===== src/rtl/cache_pmem_arbiter_if.sv =====
// cache_pmem_arbiter_if: I-cache, D-cache and physical-memory miss-path signals around the arbiter
interface cache_pmem_arbiter_if #(
    parameter int s_line = 256
);
    logic              i_pmem_read;
    logic [31:0]       i_pmem_address;
    logic              i_pmem_resp;
    logic [s_line-1:0] i_pmem_rdata;
    logic              d_pmem_read;
    logic              d_pmem_write;
    logic [31:0]       d_pmem_address;
    logic [s_line-1:0] d_pmem_wdata;
    logic              d_pmem_resp;
    logic [s_line-1:0] d_pmem_rdata;
    logic              pmem_read;
    logic              pmem_write;
    logic [31:0]       pmem_address;
    logic [s_line-1:0] pmem_wdata;
    logic              pmem_resp;
    logic [s_line-1:0] pmem_rdata;

    modport slave (
        input  i_pmem_read, i_pmem_address,
        output i_pmem_resp, i_pmem_rdata,
        input  d_pmem_read, d_pmem_write, d_pmem_address, d_pmem_wdata,
        output d_pmem_resp, d_pmem_rdata,
        output pmem_read, pmem_write, pmem_address, pmem_wdata,
        input  pmem_resp, pmem_rdata
    );

    modport master (
        output i_pmem_read, i_pmem_address,
        input  i_pmem_resp, i_pmem_rdata,
        output d_pmem_read, d_pmem_write, d_pmem_address, d_pmem_wdata,
        input  d_pmem_resp, d_pmem_rdata,
        input  pmem_read, pmem_write, pmem_address, pmem_wdata,
        output pmem_resp, pmem_rdata
    );
endinterface


===== src/rtl/cache_pmem_arbiter.sv =====
// cache_pmem_arbiter: shares one line-wide pmem port between I-cache and D-cache, D-priority with a streak limit
module cache_pmem_arbiter #(
    parameter int s_line       = 256,
    parameter int max_d_streak = 4
) (
    input logic                 clk,
    input logic                 rst,
    cache_pmem_arbiter_if.slave bus
);
    typedef enum logic [1:0] {IDLE, I_BUSY, D_BUSY, DONE} state_e;

    localparam logic [3:0] streak_max = 4'(max_d_streak);

    state_e            state_q, state_d;
    logic [3:0]        streak_q, streak_d;
    logic [31:0]       addr_q, addr_d;
    logic [s_line-1:0] wdata_q, wdata_d;
    logic              wr_q, wr_d;
    logic              d_req, grant_i, rd, wr, i_resp, d_resp;

    assign d_req   = bus.d_pmem_read | bus.d_pmem_write;
    assign grant_i = bus.i_pmem_read & (~d_req | (streak_q == streak_max));

    // Arbitrate in IDLE, latch the winner, and decode strobes/resps from the current state
    always_comb begin
        state_d  = state_q;
        streak_d = streak_q;
        addr_d   = addr_q;
        wdata_d  = wdata_q;
        wr_d     = wr_q;
        rd       = 1'b0;
        wr       = 1'b0;
        i_resp   = 1'b0;
        d_resp   = 1'b0;
        case (state_q)
            IDLE: begin
                if (grant_i) begin
                    state_d  = I_BUSY;
                    addr_d   = bus.i_pmem_address;
                    streak_d = '0;
                end else if (d_req) begin
                    state_d  = D_BUSY;
                    addr_d   = bus.d_pmem_address;
                    wdata_d  = bus.d_pmem_wdata;
                    wr_d     = bus.d_pmem_write;
                    streak_d = !bus.i_pmem_read ? '0 :
                               (streak_q == streak_max) ? streak_q : streak_q + 4'd1;
                end
            end
            I_BUSY: begin
                rd      = 1'b1;
                i_resp  = bus.pmem_resp;
                state_d = bus.pmem_resp ? DONE : I_BUSY;
            end
            D_BUSY: begin
                wr      = wr_q;
                rd      = ~wr_q;
                d_resp  = bus.pmem_resp;
                state_d = bus.pmem_resp ? DONE : D_BUSY;
            end
            DONE:    state_d = IDLE;
            default: state_d = IDLE;
        endcase
    end

    // State, streak and latched transaction; reset drops strobes immediately
    always_ff @(posedge clk or posedge rst) begin
        if (rst) begin
            state_q  <= IDLE;
            streak_q <= '0;
            addr_q   <= '0;
            wdata_q  <= '0;
            wr_q     <= 1'b0;
        end else begin
            state_q  <= state_d;
            streak_q <= streak_d;
            addr_q   <= addr_d;
            wdata_q  <= wdata_d;
            wr_q     <= wr_d;
        end
    end

    assign bus.pmem_read    = rd;
    assign bus.pmem_write   = wr;
    assign bus.pmem_address = addr_q;
    assign bus.pmem_wdata   = wdata_q;
    assign bus.i_pmem_resp  = i_resp;
    assign bus.d_pmem_resp  = d_resp;
    assign bus.i_pmem_rdata = bus.pmem_rdata;
    assign bus.d_pmem_rdata = bus.pmem_rdata;

    // D-cache must never raise read and write together at arbitration; write would be taken
    assert property (@(posedge clk) disable iff (rst)
        !(state_q == IDLE && bus.d_pmem_read && bus.d_pmem_write));
endmodule


===== src/flat_wrapper.sv =====
// flat-port wrapper written by rule: the top's interface ports become plain ports
module cache_pmem_arbiter_flat 
#(
    parameter int s_line       = 256,
    parameter int max_d_streak = 4
)
  (clk, rst, bus_i_pmem_read, bus_i_pmem_address, bus_i_pmem_resp, bus_i_pmem_rdata, bus_d_pmem_read, bus_d_pmem_write, bus_d_pmem_address, bus_d_pmem_wdata, bus_d_pmem_resp, bus_d_pmem_rdata, bus_pmem_read, bus_pmem_write, bus_pmem_address, bus_pmem_wdata, bus_pmem_resp, bus_pmem_rdata);
  cache_pmem_arbiter_if #(.s_line(s_line)) bus_i ();
  input logic clk;
  input logic rst;
  input wire logic [$bits(bus_i.i_pmem_read)-1:0] bus_i_pmem_read;
  input wire logic [$bits(bus_i.i_pmem_address)-1:0] bus_i_pmem_address;
  output wire logic [$bits(bus_i.i_pmem_resp)-1:0] bus_i_pmem_resp;
  output wire logic [$bits(bus_i.i_pmem_rdata)-1:0] bus_i_pmem_rdata;
  input wire logic [$bits(bus_i.d_pmem_read)-1:0] bus_d_pmem_read;
  input wire logic [$bits(bus_i.d_pmem_write)-1:0] bus_d_pmem_write;
  input wire logic [$bits(bus_i.d_pmem_address)-1:0] bus_d_pmem_address;
  input wire logic [$bits(bus_i.d_pmem_wdata)-1:0] bus_d_pmem_wdata;
  output wire logic [$bits(bus_i.d_pmem_resp)-1:0] bus_d_pmem_resp;
  output wire logic [$bits(bus_i.d_pmem_rdata)-1:0] bus_d_pmem_rdata;
  output wire logic [$bits(bus_i.pmem_read)-1:0] bus_pmem_read;
  output wire logic [$bits(bus_i.pmem_write)-1:0] bus_pmem_write;
  output wire logic [$bits(bus_i.pmem_address)-1:0] bus_pmem_address;
  output wire logic [$bits(bus_i.pmem_wdata)-1:0] bus_pmem_wdata;
  input wire logic [$bits(bus_i.pmem_resp)-1:0] bus_pmem_resp;
  input wire logic [$bits(bus_i.pmem_rdata)-1:0] bus_pmem_rdata;
  assign bus_i.i_pmem_read = bus_i_pmem_read;
  assign bus_i.i_pmem_address = bus_i_pmem_address;
  assign bus_i_pmem_resp = bus_i.i_pmem_resp;
  assign bus_i_pmem_rdata = bus_i.i_pmem_rdata;
  assign bus_i.d_pmem_read = bus_d_pmem_read;
  assign bus_i.d_pmem_write = bus_d_pmem_write;
  assign bus_i.d_pmem_address = bus_d_pmem_address;
  assign bus_i.d_pmem_wdata = bus_d_pmem_wdata;
  assign bus_d_pmem_resp = bus_i.d_pmem_resp;
  assign bus_d_pmem_rdata = bus_i.d_pmem_rdata;
  assign bus_pmem_read = bus_i.pmem_read;
  assign bus_pmem_write = bus_i.pmem_write;
  assign bus_pmem_address = bus_i.pmem_address;
  assign bus_pmem_wdata = bus_i.pmem_wdata;
  assign bus_i.pmem_resp = bus_pmem_resp;
  assign bus_i.pmem_rdata = bus_pmem_rdata;
  cache_pmem_arbiter #(.s_line(s_line), .max_d_streak(max_d_streak)) u_core (.clk(clk), .rst(rst), .bus(bus_i));
endmodule

===== config.mk =====
export PLATFORM = asap7
export DESIGN_NAME = cache_pmem_arbiter_flat
export DESIGN_NICKNAME = d
export VERILOG_FILES = /design/src/rtl/cache_pmem_arbiter_if.sv /design/src/rtl/cache_pmem_arbiter.sv /design/src/flat_wrapper.sv
export SDC_FILE = /design/constraint.sdc
export NUM_CORES = 1
export LEC_CHECK = 0
export ABC_CLOCK_PERIOD_IN_PS = 1745
export BUFFER_PORTS_ARGS = -buffer_cell BUFx2_ASAP7_75t_R
export CORE_AREA = 1 1 46.6 46.8
export CORNER = WC
export DETAILED_ROUTE_END_ITERATION = 6
export DIE_AREA = 0 0 47.6 47.8
export GPL_ROUTABILITY_DRIVEN = 0
export SLEW_MARGIN = 5
export SYNTH_ARGS = -nofsm -noshare
export SYNTH_HDL_FRONTEND = slang
export SYNTH_SLANG_ARGS = --single-unit

===== constraint.sdc =====
# times in ps, capacitances in fF
create_clock -name clk -period 1745 [get_ports clk]
set_clock_uncertainty 15 [all_clocks]
set_input_delay 261.75 -clock clk [delete_from_list [all_inputs] [get_ports clk]]
set_output_delay 261.75 -clock clk [all_outputs]
set_load 5 [all_outputs]

===== asap7_excerpts/config.mk =====
# Excerpt of asap7/config.mk
# A value set with ?= is a default, which the design's own settings replace.
export DONT_USE_CELLS          = *x1p*_ASAP7* *xp*_ASAP7*
export DONT_USE_CELLS          += SDF* ICG*
export IO_PLACER_H             ?= M4
export IO_PLACER_V             ?= M5
export MIN_ROUTING_LAYER       ?= M2
export MIN_CLK_ROUTING_LAYER   ?= M4
export MAX_ROUTING_LAYER       ?= M7

===== asap7_excerpts/tech.lef =====
# Excerpt of asap7/lef/asap7_tech_1x_201209.lef
LAYER M1
  TYPE ROUTING ;
  DIRECTION VERTICAL ;
  PITCH 0.036 ;
  WIDTH 0.018 ;
END M1
LAYER M2
  TYPE ROUTING ;
  DIRECTION HORIZONTAL ;
  WIDTH 0.018 ;
  PITCH 0.045 0.036 ;
END M2
LAYER M3
  TYPE ROUTING ;
  DIRECTION VERTICAL ;
  PITCH 0.036 ;
  WIDTH 0.018 ;
END M3
LAYER M4
  TYPE ROUTING ;
  DIRECTION HORIZONTAL ;
  PITCH 0.048 ;
  WIDTH 0.024 ;
END M4
LAYER M5
  TYPE ROUTING ;
  DIRECTION VERTICAL ;
  PITCH 0.048 ;
  WIDTH 0.024 ;
END M5
LAYER M6
  TYPE ROUTING ;
  DIRECTION HORIZONTAL ;
  PITCH 0.064 ;
  WIDTH 0.032 ;
END M6
LAYER M7
  TYPE ROUTING ;
  DIRECTION VERTICAL ;
  PITCH 0.064 ;
  WIDTH 0.032 ;
  TYPE ROUTING ;
  DIRECTION VERTICAL ;
END M7
# Excerpt of asap7/lef/asap7sc7p5t_28_R_1x_220121a.lef
SITE asap7sc7p5t
  CLASS CORE ;
  SIZE 0.054 BY 0.270 ;
END asap7sc7p5t

===== asap7_excerpts/setRC.tcl =====
# Excerpt of asap7/setRC.tcl
# Resistance in kohm and capacitance in fF, per um of wire. Final timing uses extracted values instead.
set_layer_rc -layer M2 -resistance 4.62311E-02 -capacitance 1.84542E-01
set_layer_rc -layer M3 -resistance 3.63251E-02 -capacitance 1.53955E-01
set_layer_rc -layer M4 -resistance 2.03083E-02 -capacitance 1.89434E-01
set_layer_rc -layer M5 -resistance 1.93005E-02 -capacitance 1.71593E-01
set_layer_rc -layer M6 -resistance 1.18619E-02 -capacitance 1.76146E-01
set_layer_rc -layer M7 -resistance 1.25311E-02 -capacitance 1.47030E-01
set_wire_rc -signal -resistance 3.23151E-02 -capacitance 1.73323E-01
set_wire_rc -clock -resistance 5.13971E-02 -capacitance 1.44549E-01

===== asap7_excerpts/cells.lib =====
/* Excerpt of the cell library that the flow read, with its values unchanged. It holds, for a
   selection of cell families, the type with the most instances after synthesis (run 1). It also
   covers part of the worst setup path after synthesis (run 1). Delay tables are given for some arcs
   of that path. Further tables are examples, with their first few index points only. All files have
   the units and conditions of the first. Other cells, attributes and tables are omitted. */
/* asap7/lib/NLDM/asap7sc7p5t_INVBUF_RVT_SS_nldm_220122.lib.gz */
library (asap7sc7p5t_INVBUF_RVT_SS_nldm_211120) {
  delay_model : table_lookup;
  capacitive_load_unit (1,ff);
  leakage_power_unit : "1pW";
  time_unit : "1ps";
  voltage_unit : "1V";
  input_threshold_pct_fall : 50;
  input_threshold_pct_rise : 50;
  nom_temperature : 100;
  nom_voltage : 0.63;
  output_threshold_pct_fall : 50;
  output_threshold_pct_rise : 50;
  slew_lower_threshold_pct_fall : 10;
  slew_lower_threshold_pct_rise : 10;
  slew_upper_threshold_pct_fall : 90;
  slew_upper_threshold_pct_rise : 90;
  operating_conditions (PVT_0P63V_100C) {
    process : 1;
    temperature : 100;
    voltage : 0.63;
  }
  cell (BUFx2_ASAP7_75t_R) {
    area : 0.0729;
    leakage_power () {
      value : 1885.9;
    }
    pin (Y) {
      direction : output;
      function : "A";
    }
    pin (A) {
      direction : input;
      capacitance : 0.5065;
    }
  }
  cell (INVx1_ASAP7_75t_R) {
    area : 0.04374;
    leakage_power () {
      value : 707.158;
    }
    pin (Y) {
      direction : output;
      function : "!A";
    }
    pin (A) {
      direction : input;
      capacitance : 0.578766;
    }
  }
}
/* asap7/lib/NLDM/asap7sc7p5t_SEQ_RVT_SS_nldm_220123.lib */
library (asap7sc7p5t_SEQ_RVT_SS_nldm_220123) {
  power_lut_template (passive_power_template_7x1) {
    variable_1 : input_transition_time;
  }
  cell (DFFASRHQNx1_ASAP7_75t_R) {
    area : 0.37908;
    leakage_power () {
      value : 4004.39;
    }
    pin (QN) {
      direction : output;
      function : "IQN";
    }
    pin (CLK) {
      direction : input;
      capacitance : 0.433982;
      internal_power () {
        when : "(!D * !RESETN * !SETN * !QN)";
        rise_power (passive_power_template_7x1) {
          index_1 ("5, 10, 20");
          values ( \
            "0.212268, 0.210696, 0.208206" \
          );
        }
      }
    }
    pin (D) {
      direction : input;
      capacitance : 0.527811;
    }
    pin (RESETN) {
      direction : input;
      capacitance : 0.704025;
    }
    pin (SETN) {
      direction : input;
      capacitance : 1.02641;
    }
    ff (IQN,IQNN) {
      clear : "!SETN";
      clocked_on : "CLK";
      next_state : "!D";
      preset : "!RESETN";
    }
  }
}
/* asap7/lib/NLDM/asap7sc7p5t_SIMPLE_RVT_SS_nldm_211120.lib.gz */
library (asap7sc7p5t_SIMPLE_RVT_SS_nldm_211120) {
  lu_table_template (delay_template_7x7_x1) {
    variable_1 : input_net_transition;
    variable_2 : total_output_net_capacitance;
  }
  cell (AND3x1_ASAP7_75t_R) {
    area : 0.08748;
    pin (Y) {
      direction : output;
      function : "(A * B * C)";
      timing () {
        related_pin : "C";
        timing_sense : positive_unate;
        timing_type : combinational;
        cell_rise (delay_template_7x7_x1) {
          index_1 ("5, 10, 20, 40, 80, 160, 320");
          index_2 ("0.72, 1.44, 2.88, 5.76, 11.52, 23.04, 46.08");
          values ( \
            "34.1671, 40.0659, 50.325, 69.287, 106.292, 179.949, 327.05", \
            "35.3801, 41.2775, 51.5243, 70.4893, 107.495, 181.143, 328.236", \
            "37.4584, 43.3285, 53.571, 72.5493, 109.565, 183.218, 330.315", \
            "41.2338, 47.1267, 57.3482, 76.3289, 113.352, 187.009, 334.128", \
            "47.3412, 53.3992, 63.8947, 83.0765, 120.132, 193.68, 340.797", \
            "56.6691, 63.0106, 73.7099, 93.0475, 130.483, 204.179, 351.303", \
            "70.0145, 76.8904, 88.2058, 107.824, 145.312, 219.354, 366.719" \
          );
        }
      }
    }
    pin (A) {
      direction : input;
      capacitance : 0.548668;
    }
    pin (B) {
      direction : input;
      capacitance : 0.511133;
    }
    pin (C) {
      direction : input;
      capacitance : 0.510343;
    }
  }
}

## Cells and area after synthesis (run 1), for the excerpt's cell types

Cells by type:

| cell | count | area (um^2) |
|---|---|---|
| BUFx2 | 617 | 44.979 |
| INVx1 | 329 | 14.390 |
| DFFASRHQNx1 | 295 | 111.829 |
| AND3x1 | 5 | 0.437 |
| other types (19) | 667 | 103.985 |
| all cells | 1913 | 275.620 |

## Cell delays on the worst setup path before layout (run 1)

OpenSTA, ideal clock, no wires.

- Path kind: input to output
- Arrival at the input port: 261.8 ps

Arc by arc:

| cell | arc | edge in and out | input transition (ps) | load capacitance (fF) | cell delay (ps) | arrival at the output (ps) |
|---|---|---|---|---|---|---|
| AND3x1 | C->Y | rise->rise | 0.0 | 5.54 | 66.7 | 328.4 |

- Arrival: 328.4 ps
- Data required time: 1468.2 ps
- Path slack: 1139.8 ps

==> impl_metrics.ini, run 1 <==
[power]
p_leak_nw = 2790
seqPwrFrac = 0.290
pwr-share-comb = 0.544
p_sw_uw = 460
p_int_uw = 612
p_sw_frac = 0.428
powerDensity_mw_per_mm2 = 3420
irDropWorstVdd_uv = 1020
pwr-share-clk = 0.166

[layout]
nets = 2813
drive_gt1_frac = 0.539
finish.utilization = 0.151
fillers = 7907
num_antenna_cells = 0
synthToLayoutAreaGrowth_pct = 14.0

[floorplan]
die_h_um = 47.8
core_region_area_mm2 = 0.00208
num_rows = 169
fp.dieW_um = 47.6
start_util = 0.133
dieArea_mm2 = 0.00228
pin_count = 1386

[critical_path]
crit_type = in -> reg
r2r_start = u_core.streak_q[0]$_DFFE_PP0P_
ff2ff_setup_slack_ps = 968
required_ps = 1815
r2r_end = u_core.bus.pmem_wdata[229]$_DFFE_PP0P_
rr_worst_depth = 6
start_kind = input port
crit_fanout = 57
worst_setup_path_end_kind = flip-flop
arrival_ps = 885
worstSetupStartpoint = bus_i_pmem_read

[cts]
cts_buffers = 22
clock-root-buffer = BUFx16f
h-tree-depth = 1
clock_latency_ps = 116
cts.clk_slew.worst_paths_ps = 20
cts_buffer_depth = 3
post-cts-setup-buffer-count = 0
cts_tree = built
ctsResizeCount = 0
cts_sinks = 295
cts_hold_buf = 0

[detailed_routing]
vias = 18967
drt-total-wl_um = 12900
remaining_drc_errors = 0
antenna_left = 0
via_per_inst = 7.11
drt_iter0_drc = 361
dr.pass1.iters = 4
avgRoutedWirePerCell_um = 4.82

[worst_hold_path]
min_path_cells = 1
worstHoldPathType = reg -> reg
hp-start = u_core.wr_q$_DFFE_PP0P_
min_delay_worst_endpoint = u_core.wr_q$_DFFE_PP0P_

[sta]
fmax_ghz = 1.23
finalCriticalPeriod_ps = 815
slew_headroom = 0.213
rsz0062_at_grt = no
fin_crit_sh = 0.467
hold_slack_ps = 80.0
finalMaxSlewViolations = 0
worst_slew_pin_slew_ps = 252
setup_viol_count_final = 0
finalSetupTns_ps = 0
hold_violations = 0

[global_route]
grt_pass1_wl_um = 16300
grt_overflow = 0
grt_max_degree = 82
grt_pass1_vias = 16983
grt_usage = 0.0647

[synthesis]
yosysUniqueCellTypes = 23
synth_area_um2 = 276
yosys_warnings = 1
syn_inst = 1913
syn_area_per_cell_um2 = 0.144
synth_seq_cells = 295
ys_seq_area_frac = 0.406

[outcome]
status = completed

[placed_design]
port_buffers = 617
hpwl_um = 10800

[flow_run]
cap_violations = 0
-- kinds of logic after synthesis --
logic type | share of synthesized area
XOR/XNOR | 0.000582
AO/OA/AOI/OAI | 0.340
buffers and inverters | 0.225
flip-flops | 0.406
AND/OR/NAND/NOR | 0.0287
other | 0.000159
-- per-stage QoR --
stage          instance area (um^2)  total power [mW]  cells  setup slack (ps)
2_1_floorplan                   288             0.783   2207              30.4
3_3_place_gp                    301             0.907   2629               814
3_5_place_dp                    301             0.908   2629               813
4_1_cts                         314              1.09   2668               941
5_1_grt                         314              1.12   2669               895
6_report                        314              1.07   2669               930
-- worst max-delay path by stage --
| stage | cells after the start | to | slack [ps] |
|---|---|---|---|
| 4_1_cts | 7 | u_core.bus.pmem_wdata[83]$_DFFE_PP0P_ | 941 |
| 3_5_place_dp | 7 | u_core.bus.pmem_wdata[136]$_DFFE_PP0P_ | 813 |
| 3_3_place_gp | 7 | u_core.bus.pmem_wdata[233]$_DFFE_PP0P_ | 814 |
| 6_report | 6 | u_core.bus.pmem_wdata[150]$_DFFE_PP0P_ | 930 |
| 5_1_grt | 7 | u_core.bus.pmem_wdata[83]$_DFFE_PP0P_ | 895 |
| 2_1_floorplan | 1 | u_core.bus.pmem_address[0]$_DFFE_PP0P_ | 30 |
-- critical path, cell delays in order --
cell     delay, ps
BUFx8           50
BUFx3          105
BUFx5          109
BUFx5          141
AO211x2         86
OA21x2          32
-- final cells by class --
class | instances | area, um^2 | area share
Sequential cell | 295 | 112 | 0.356
Clock buffer | 30 | 10.7 | 0.0341
Inverter | 329 | 14.4 | 0.0460
Clock inverter | 9 | 1.57 | 0.00501
Tie cell | 295 | 12.9 | 0.0411
Tap cell | 423 | 12.3 | 0.0393
Timing Repair Buffer | 648 | 48.7 | 0.155
Multi-Input combinational cell | 640 | 102 | 0.324
-- registers in the layout, summed over array words and instances (netlist names) --
signal,flops
u_core.wr_q,1
u_core.bus.pmem_wdata,256
u_core.state_q,2
u_core.bus.pmem_address,32
u_core.streak_q,4
-- per-layer routing --
metal,global-route usage,vias to the layer above,wire (um)
M6,0.0248,34,487
M4,0.0563,855,2440
M5,0.0323,428,1200
M1,-,6068,-
M7,0.000949,-,25
M2,0.122,10054,4140
M3,0.100,1528,4580
-- synth_stat cells (all sizes together) --
library cell	instances	area, um^2
AND3	5	0.437
NAND2	3	0.262
OR3	3	0.262
AO32	1	0.117
OA21	257	26.2
AND4	32	3.27
AOI21	1	0.117
OR4	1	0.102
XNOR2	1	0.160
AND2	6	0.525
OAI22	1	0.146
AO211	256	59.7
AOI221	32	6.53
DFFASRHQN	295	112
NOR2	33	2.89
BUF	648	47.7
INV	329	14.4
TIEHI	1	0.0437
AO21	3	0.262
OAI21	4	0.467
NAND3	1	0.160
-- power groups by stage --
stage / clock, mW / sequential (mW) / combinational [mW]
after floorplan: 0 / 0.315 / 0.468
after global placement: 0 / 0.314 / 0.592
after detailed placement: 0 / 0.314 / 0.594
after CTS: 0.183 / 0.311 / 0.596
after global routing: 0.189 / 0.315 / 0.617
final: 0.179 / 0.311 / 0.585
-- placed cells by master, fill, tap and decap left out, types with 2 or more instances in the layout --
master | netlist | layout
BUFx2 | 617 | 622
INVx1 | 329 | 328
DFFASRHQNx1 | 295 | 295
TIEHIx1 | 1 | 295
OA21x2 | 257 | 257
AO211x2 | 256 | 256
NOR2x1 | 33 | 33
AND4x1 | 32 | 32
AOI221x1 | 32 | 32
BUFx24 | 0 | 21
BUFx3 | 30 | 13
BUFx5 | 0 | 9
AND2x2 | 6 | 6
AND3x1 | 5 | 5
BUFx6f | 0 | 5
OAI21x1 | 4 | 4
INVx5 | 0 | 4
OR3x1 | 3 | 3
NAND2x1 | 3 | 3
BUFx16f | 0 | 3
BUFx10 | 0 | 3
AO21x1 | 3 | 2
INVx3 | 0 | 2
BUFx8 | 0 | 2
Note: power is estimated with default switching activity, not from simulation.
==> inputs of run 2 (changes only) <==
ABC_CLOCK_PERIOD_IN_PS = 700   (was 1745)
clock period = 700 ps   (was 1745 ps; I/O delays follow)
==> run 2 against run 1 <==
Compared with the run above: total power grew to 2.5 times the previous value; critical path depth did not move; combinational power rose to 2.5 times the previous value; die area unchanged; largest power group unchanged.
==> impl_metrics.ini, run 2 (synthesis results as in run 1) <==
[critical_path]
start_kind = flip-flop
rr_worst_depth = 6
crit_fanout = 60
arrival_ps = 657
crit_type = reg -> reg
worst_setup_path_end_kind = flip-flop
required_ps = 766

[cts]
cts_sinks = 295
ctsResizeCount = 0
cts.clk_slew.worst_paths_ps = 27
h-tree-depth = 1
post-cts-setup-buffer-count = 0
cts_hold_buf = 30
cts_tree = built
clock_latency_ps = 118
clock-root-buffer = BUFx16f
cts_buffer_depth = 3
cts_buffers = 22

[floorplan]
die_h_um = 47.8
start_util = 0.133
fp.dieW_um = 47.6
core_region_area_mm2 = 0.00208
dieArea_mm2 = 0.00228
num_rows = 169
pin_count = 1386

[sta]
fin_ws_ps = 108
setup_viol_count_final = 0
fin_crit_sh = 0.845
slew_headroom = 0.0802
rsz0062_at_grt = no
fmax_ghz = 1.69
finalSetupTns_ps = 0
hold_slack_ps = 15.9
finalMaxSlewViolations = 0
finalCriticalPeriod_ps = 592
worst_slew_pin_slew_ps = 294
hold_violations = 0

[layout]
fin_area_um2 = 319
fillers = 7953
nets = 2868
largest_register_ffs = 256
ff_latch_area_um2 = 112
multi_input_area_um2 = 102
num_antenna_cells = 0
layout_common_cells = BUFx2 (674), INVx1 (328), DFFASRHQNx1 (295), TIEHIx1 (295), OA21x2 (257)
stdcell_count = 2723
synthToLayoutAreaGrowth_pct = 15.6
drive_gt1_frac = 0.550
mostFrequentLayoutCell = BUFx2
finish.utilization = 0.153

[power]
irDropWorstVdd_uv = 2180
p_leak_nw = 2850
powerDensity_mw_per_mm2 = 8450
fin_total_pwr_mw = 2.69

[placed_design]
place_ws_ps = 134
dpl_cell_area_um2 = 304
hpwl_um = 10700
port_buffers = 617
place_inst = 2655

[detailed_routing]
drt-total-wl_um = 12700
vias = 19301
antenna_left = 0
via_per_inst = 7.09
dr.pass1.iters = 4
remaining_drc_errors = 0
avgRoutedWirePerCell_um = 4.67
drt_iter0_drc = 346

[worst_hold_path]
worstHoldPathType = in -> reg
min_path_cells = 3

[outcome]
status = completed

[global_route]
grt_overflow = 0
grt_usage = 0.0641
grt_pass1_vias = 17156
grt_pass1_wl_um = 16100
grt_max_degree = 84

[flow_run]
cap_violations = 0
[run 2: power breakdown]
group          total (mW)  internal [mW]  switching (mW)
Sequential          0.775          0.708          0.0660
Clock               0.451          0.278           0.172
Combinational        1.47          0.547           0.919
[run 2: critical path, cell delays in order, from the launching register on]
cell	delay, ps
DFFASRHQNx1	121
AND2x2	52
AO32x2	81
AOI21x1	35
BUFx6f	45
BUFx5	78
OA21x2	68
[run 2: cell type report]
type / instances / share of cell area
Timing Repair Buffer: 703 / 0.165
Clock inverter: 10 / 0.00636
Multi-Input combinational cell: 640 / 0.319
Clock buffer: 28 / 0.0334
Inverter: 329 / 0.0456
Sequential cell: 295 / 0.351
Tap cell: 423 / 0.0387
Tie cell: 295 / 0.0405
[run 2: routing by layer]
layer / wire (um) / GRT usage
M7: 12 / 0.000462
M6: 480 / 0.0238
M3: 4170 / 0.0909
M2: 4050 / 0.120
M5: 1480 / 0.0418
M4: 2520 / 0.0584
[run 2: worst paths after layout]
kind	start	to	slack, ps
worst max register to register	u_core.streak_q[0]$_DFFE_PP0P_	u_core.bus.pmem_wdata[5]$_DFFE_PP0P_	108
max in group asynchronous	rst	u_core.bus.pmem_wdata[95]$_DFFE_PP0P_	437
worst max-delay path	u_core.streak_q[0]$_DFFE_PP0P_	u_core.bus.pmem_wdata[5]$_DFFE_PP0P_	108
worst min-delay path	bus_d_pmem_wdata[115]	u_core.bus.pmem_wdata[115]$_DFFE_PP0P_	16
min in group asynchronous	rst	u_core.bus.pmem_wdata[187]$_DFFE_PP0P_	29
worst min register to register	u_core.wr_q$_DFFE_PP0P_	u_core.wr_q$_DFFE_PP0P_	78
==> inputs of run 3 (changes only) <==
ABC_CLOCK_PERIOD_IN_PS = 592   (was 700)
CORE_AREA = 1 1 45.8 46   (was 1 1 46.6 46.8)
DIE_AREA = 0 0 46.8 47   (was 0 0 47.6 47.8)
clock period = 592 ps   (was 700 ps; I/O delays follow)
==> run 3 against run 2 <==
Compared with the run above: combinational power is 20% higher; largest cell class unchanged; worst setup slack worse by 65 ps; final area is 4.6% higher; largest power group unchanged; first-iteration DRC count is 16% lower; sequential cell count stayed put; count of clock-buffer cells in the layout is 2 lower; core utilization is 1.3 points higher; clock power is 8.6% higher.
==> impl_metrics.ini, run 3 (synthesis results as in run 1) <==
[cts]
cts_hold_buf = 231
cts_buffers = 21
cts_sinks = 295
cts_buffer_depth = 3
clock-root-buffer = BUFx16f
cts.clk_slew.worst_paths_ps = 25
ctsResizeCount = 0
post-cts-setup-buffer-count = 0
cts_tree = built
clock_latency_ps = 122
h-tree-depth = 1

[critical_path]
crit_fanout = 41
required_ps = 688
r2r_end = u_core.bus.pmem_address[19]$_DFFE_PP0P_
crit_type = reg -> reg
r2r_start = u_core.streak_q[1]$_DFFE_PP0P_
start_kind = flip-flop
rr_worst_depth = 7
ff2ff_setup_slack_ps = 43
arrival_ps = 644
worst_setup_path_end_kind = flip-flop

[placed_design]
dpl_cell_area_um2 = 305
hpwl_um = 9790
place_inst = 2662
port_buffers = 617

[sta]
finalCriticalPeriod_ps = 549
worst_slew_pin_slew_ps = 236
hold_violations = 0
setup_viol_count_final = 0
fmax_ghz = 1.82
finalMaxSlewViolations = 0
rsz0062_at_grt = no
fin_crit_sh = 0.927
finalSetupTns_ps = 0
hold_slack_ps = 10.1
slew_headroom = 0.263

[global_route]
grt_overflow = 0
grt_pass1_wl_um = 15400
grt_max_degree = 67
grt_usage = 0.0615
grt_pass1_vias = 18035

[floorplan]
num_rows = 166
core_region_area_mm2 = 0.00201
die_h_um = 47
dieArea_mm2 = 0.00220
start_util = 0.137
fp.dieW_um = 46.8
pin_count = 1386

[detailed_routing]
m2_length_um = 3840
wl_m4_um = 2220
remaining_drc_errors = 0
vias = 20008
via_per_inst = 6.83
antenna_left = 0
drt_iter0_drc = 290
wl_m3_um = 4200
dr.pass1.iters = 4
avgRoutedWirePerCell_um = 4.04
drt-total-wl_um = 11800

[worst_hold_path]
hp-start = bus_d_pmem_wdata[111]
min_path_cells = 3
worstHoldPathType = in -> reg
min_delay_worst_endpoint = u_core.bus.pmem_wdata[111]$_DFFE_PP0P_

[power]
powerDensity_mw_per_mm2 = 9490
p_leak_nw = 3050
irDropWorstVdd_uv = 2500

[layout]
mostFrequentLayoutCell = BUFx2
fin_area_um2 = 333
fillers = 7719
stdcell_count = 2929
synthToLayoutAreaGrowth_pct = 20.9
largest_register_ffs = 256
num_antenna_cells = 0
nets = 3082
layout_common_cells = BUFx2 (882), INVx1 (328), DFFASRHQNx1 (295), TIEHIx1 (295), OA21x2 (257)
drive_gt1_frac = 0.588
finish.utilization = 0.166

[flow_run]
cap_violations = 0

[outcome]
status = completed
==> run 3: report_power, final <==
group	total (mW)	switching (mW)	internal, mW
clock	0.490	0.192	0.297
combinational	1.76	1.08	0.679
sequential	0.915	0.0771	0.837
==> run 3: worst max-delay path: stages, from the launching register on <==
cell and delay [ps]:
DFFASRHQNx1 110, AND2x2 44, AO32x2 67, BUFx6f 48, NAND2x1 68, BUFx3 75
AOI221x1 37, BUFx2 39
==> run 3: area by class of cell <==
| type | instances | area (um^2) | share of cell area |
|---|---|---|---|
| repair buffers | 918 | 68.7 | 0.206 |
| well taps | 416 | 12.1 | 0.0364 |
| inverters | 329 | 14.5 | 0.0436 |
| clock inverters | 10 | 1.74 | 0.00521 |
| multi-input cells | 640 | 102 | 0.305 |
| flip-flops and latches | 295 | 112 | 0.336 |
| clock buffers | 26 | 9.64 | 0.0289 |
| tie cells | 295 | 12.9 | 0.0387 |
==> run 3: through the flow <==
step / power [mW] / worst slack, ps
after floorplan: 2.29 / 26.6
after global placement: 2.68 / 58.5
after detailed placement: 2.68 / 55.0
after CTS: 3.21 / 31.3
after global routing: 3.30 / 20.8
final: 3.16 / 43.2
==> run 3: worst max-delay path by stage <==
| stage | from | to | slack (ps) |
|---|---|---|---|
| floorplan | rst | u_core.bus.pmem_address[0]$_DFFE_PP0P_ | 27 |
| global placement | bus_d_pmem_write | u_core.bus.pmem_wdata[200]$_DFFE_PP0P_ | 58 |
| detailed placement | u_core.streak_q[1]$_DFFE_PP0P_ | u_core.bus.pmem_wdata[201]$_DFFE_PP0P_ | 55 |
| CTS | u_core.streak_q[1]$_DFFE_PP0P_ | u_core.bus.pmem_wdata[203]$_DFFE_PP0P_ | 31 |
| global route | u_core.streak_q[1]$_DFFE_PP0P_ | u_core.bus.pmem_address[19]$_DFFE_PP0P_ | 21 |
| finish | u_core.streak_q[1]$_DFFE_PP0P_ | u_core.bus.pmem_address[19]$_DFFE_PP0P_ | 43 |
==> run 3: layer usage <==
metal  up-vias  global-route usage  part of all wire
M6          31              0.0216             0.036
M3        1609              0.0940              0.36
M1        6604                   -                 -
M4         836              0.0548              0.19
M2       10558               0.117              0.32
M7           -             0.00246            0.0048
M5         370              0.0304             0.091
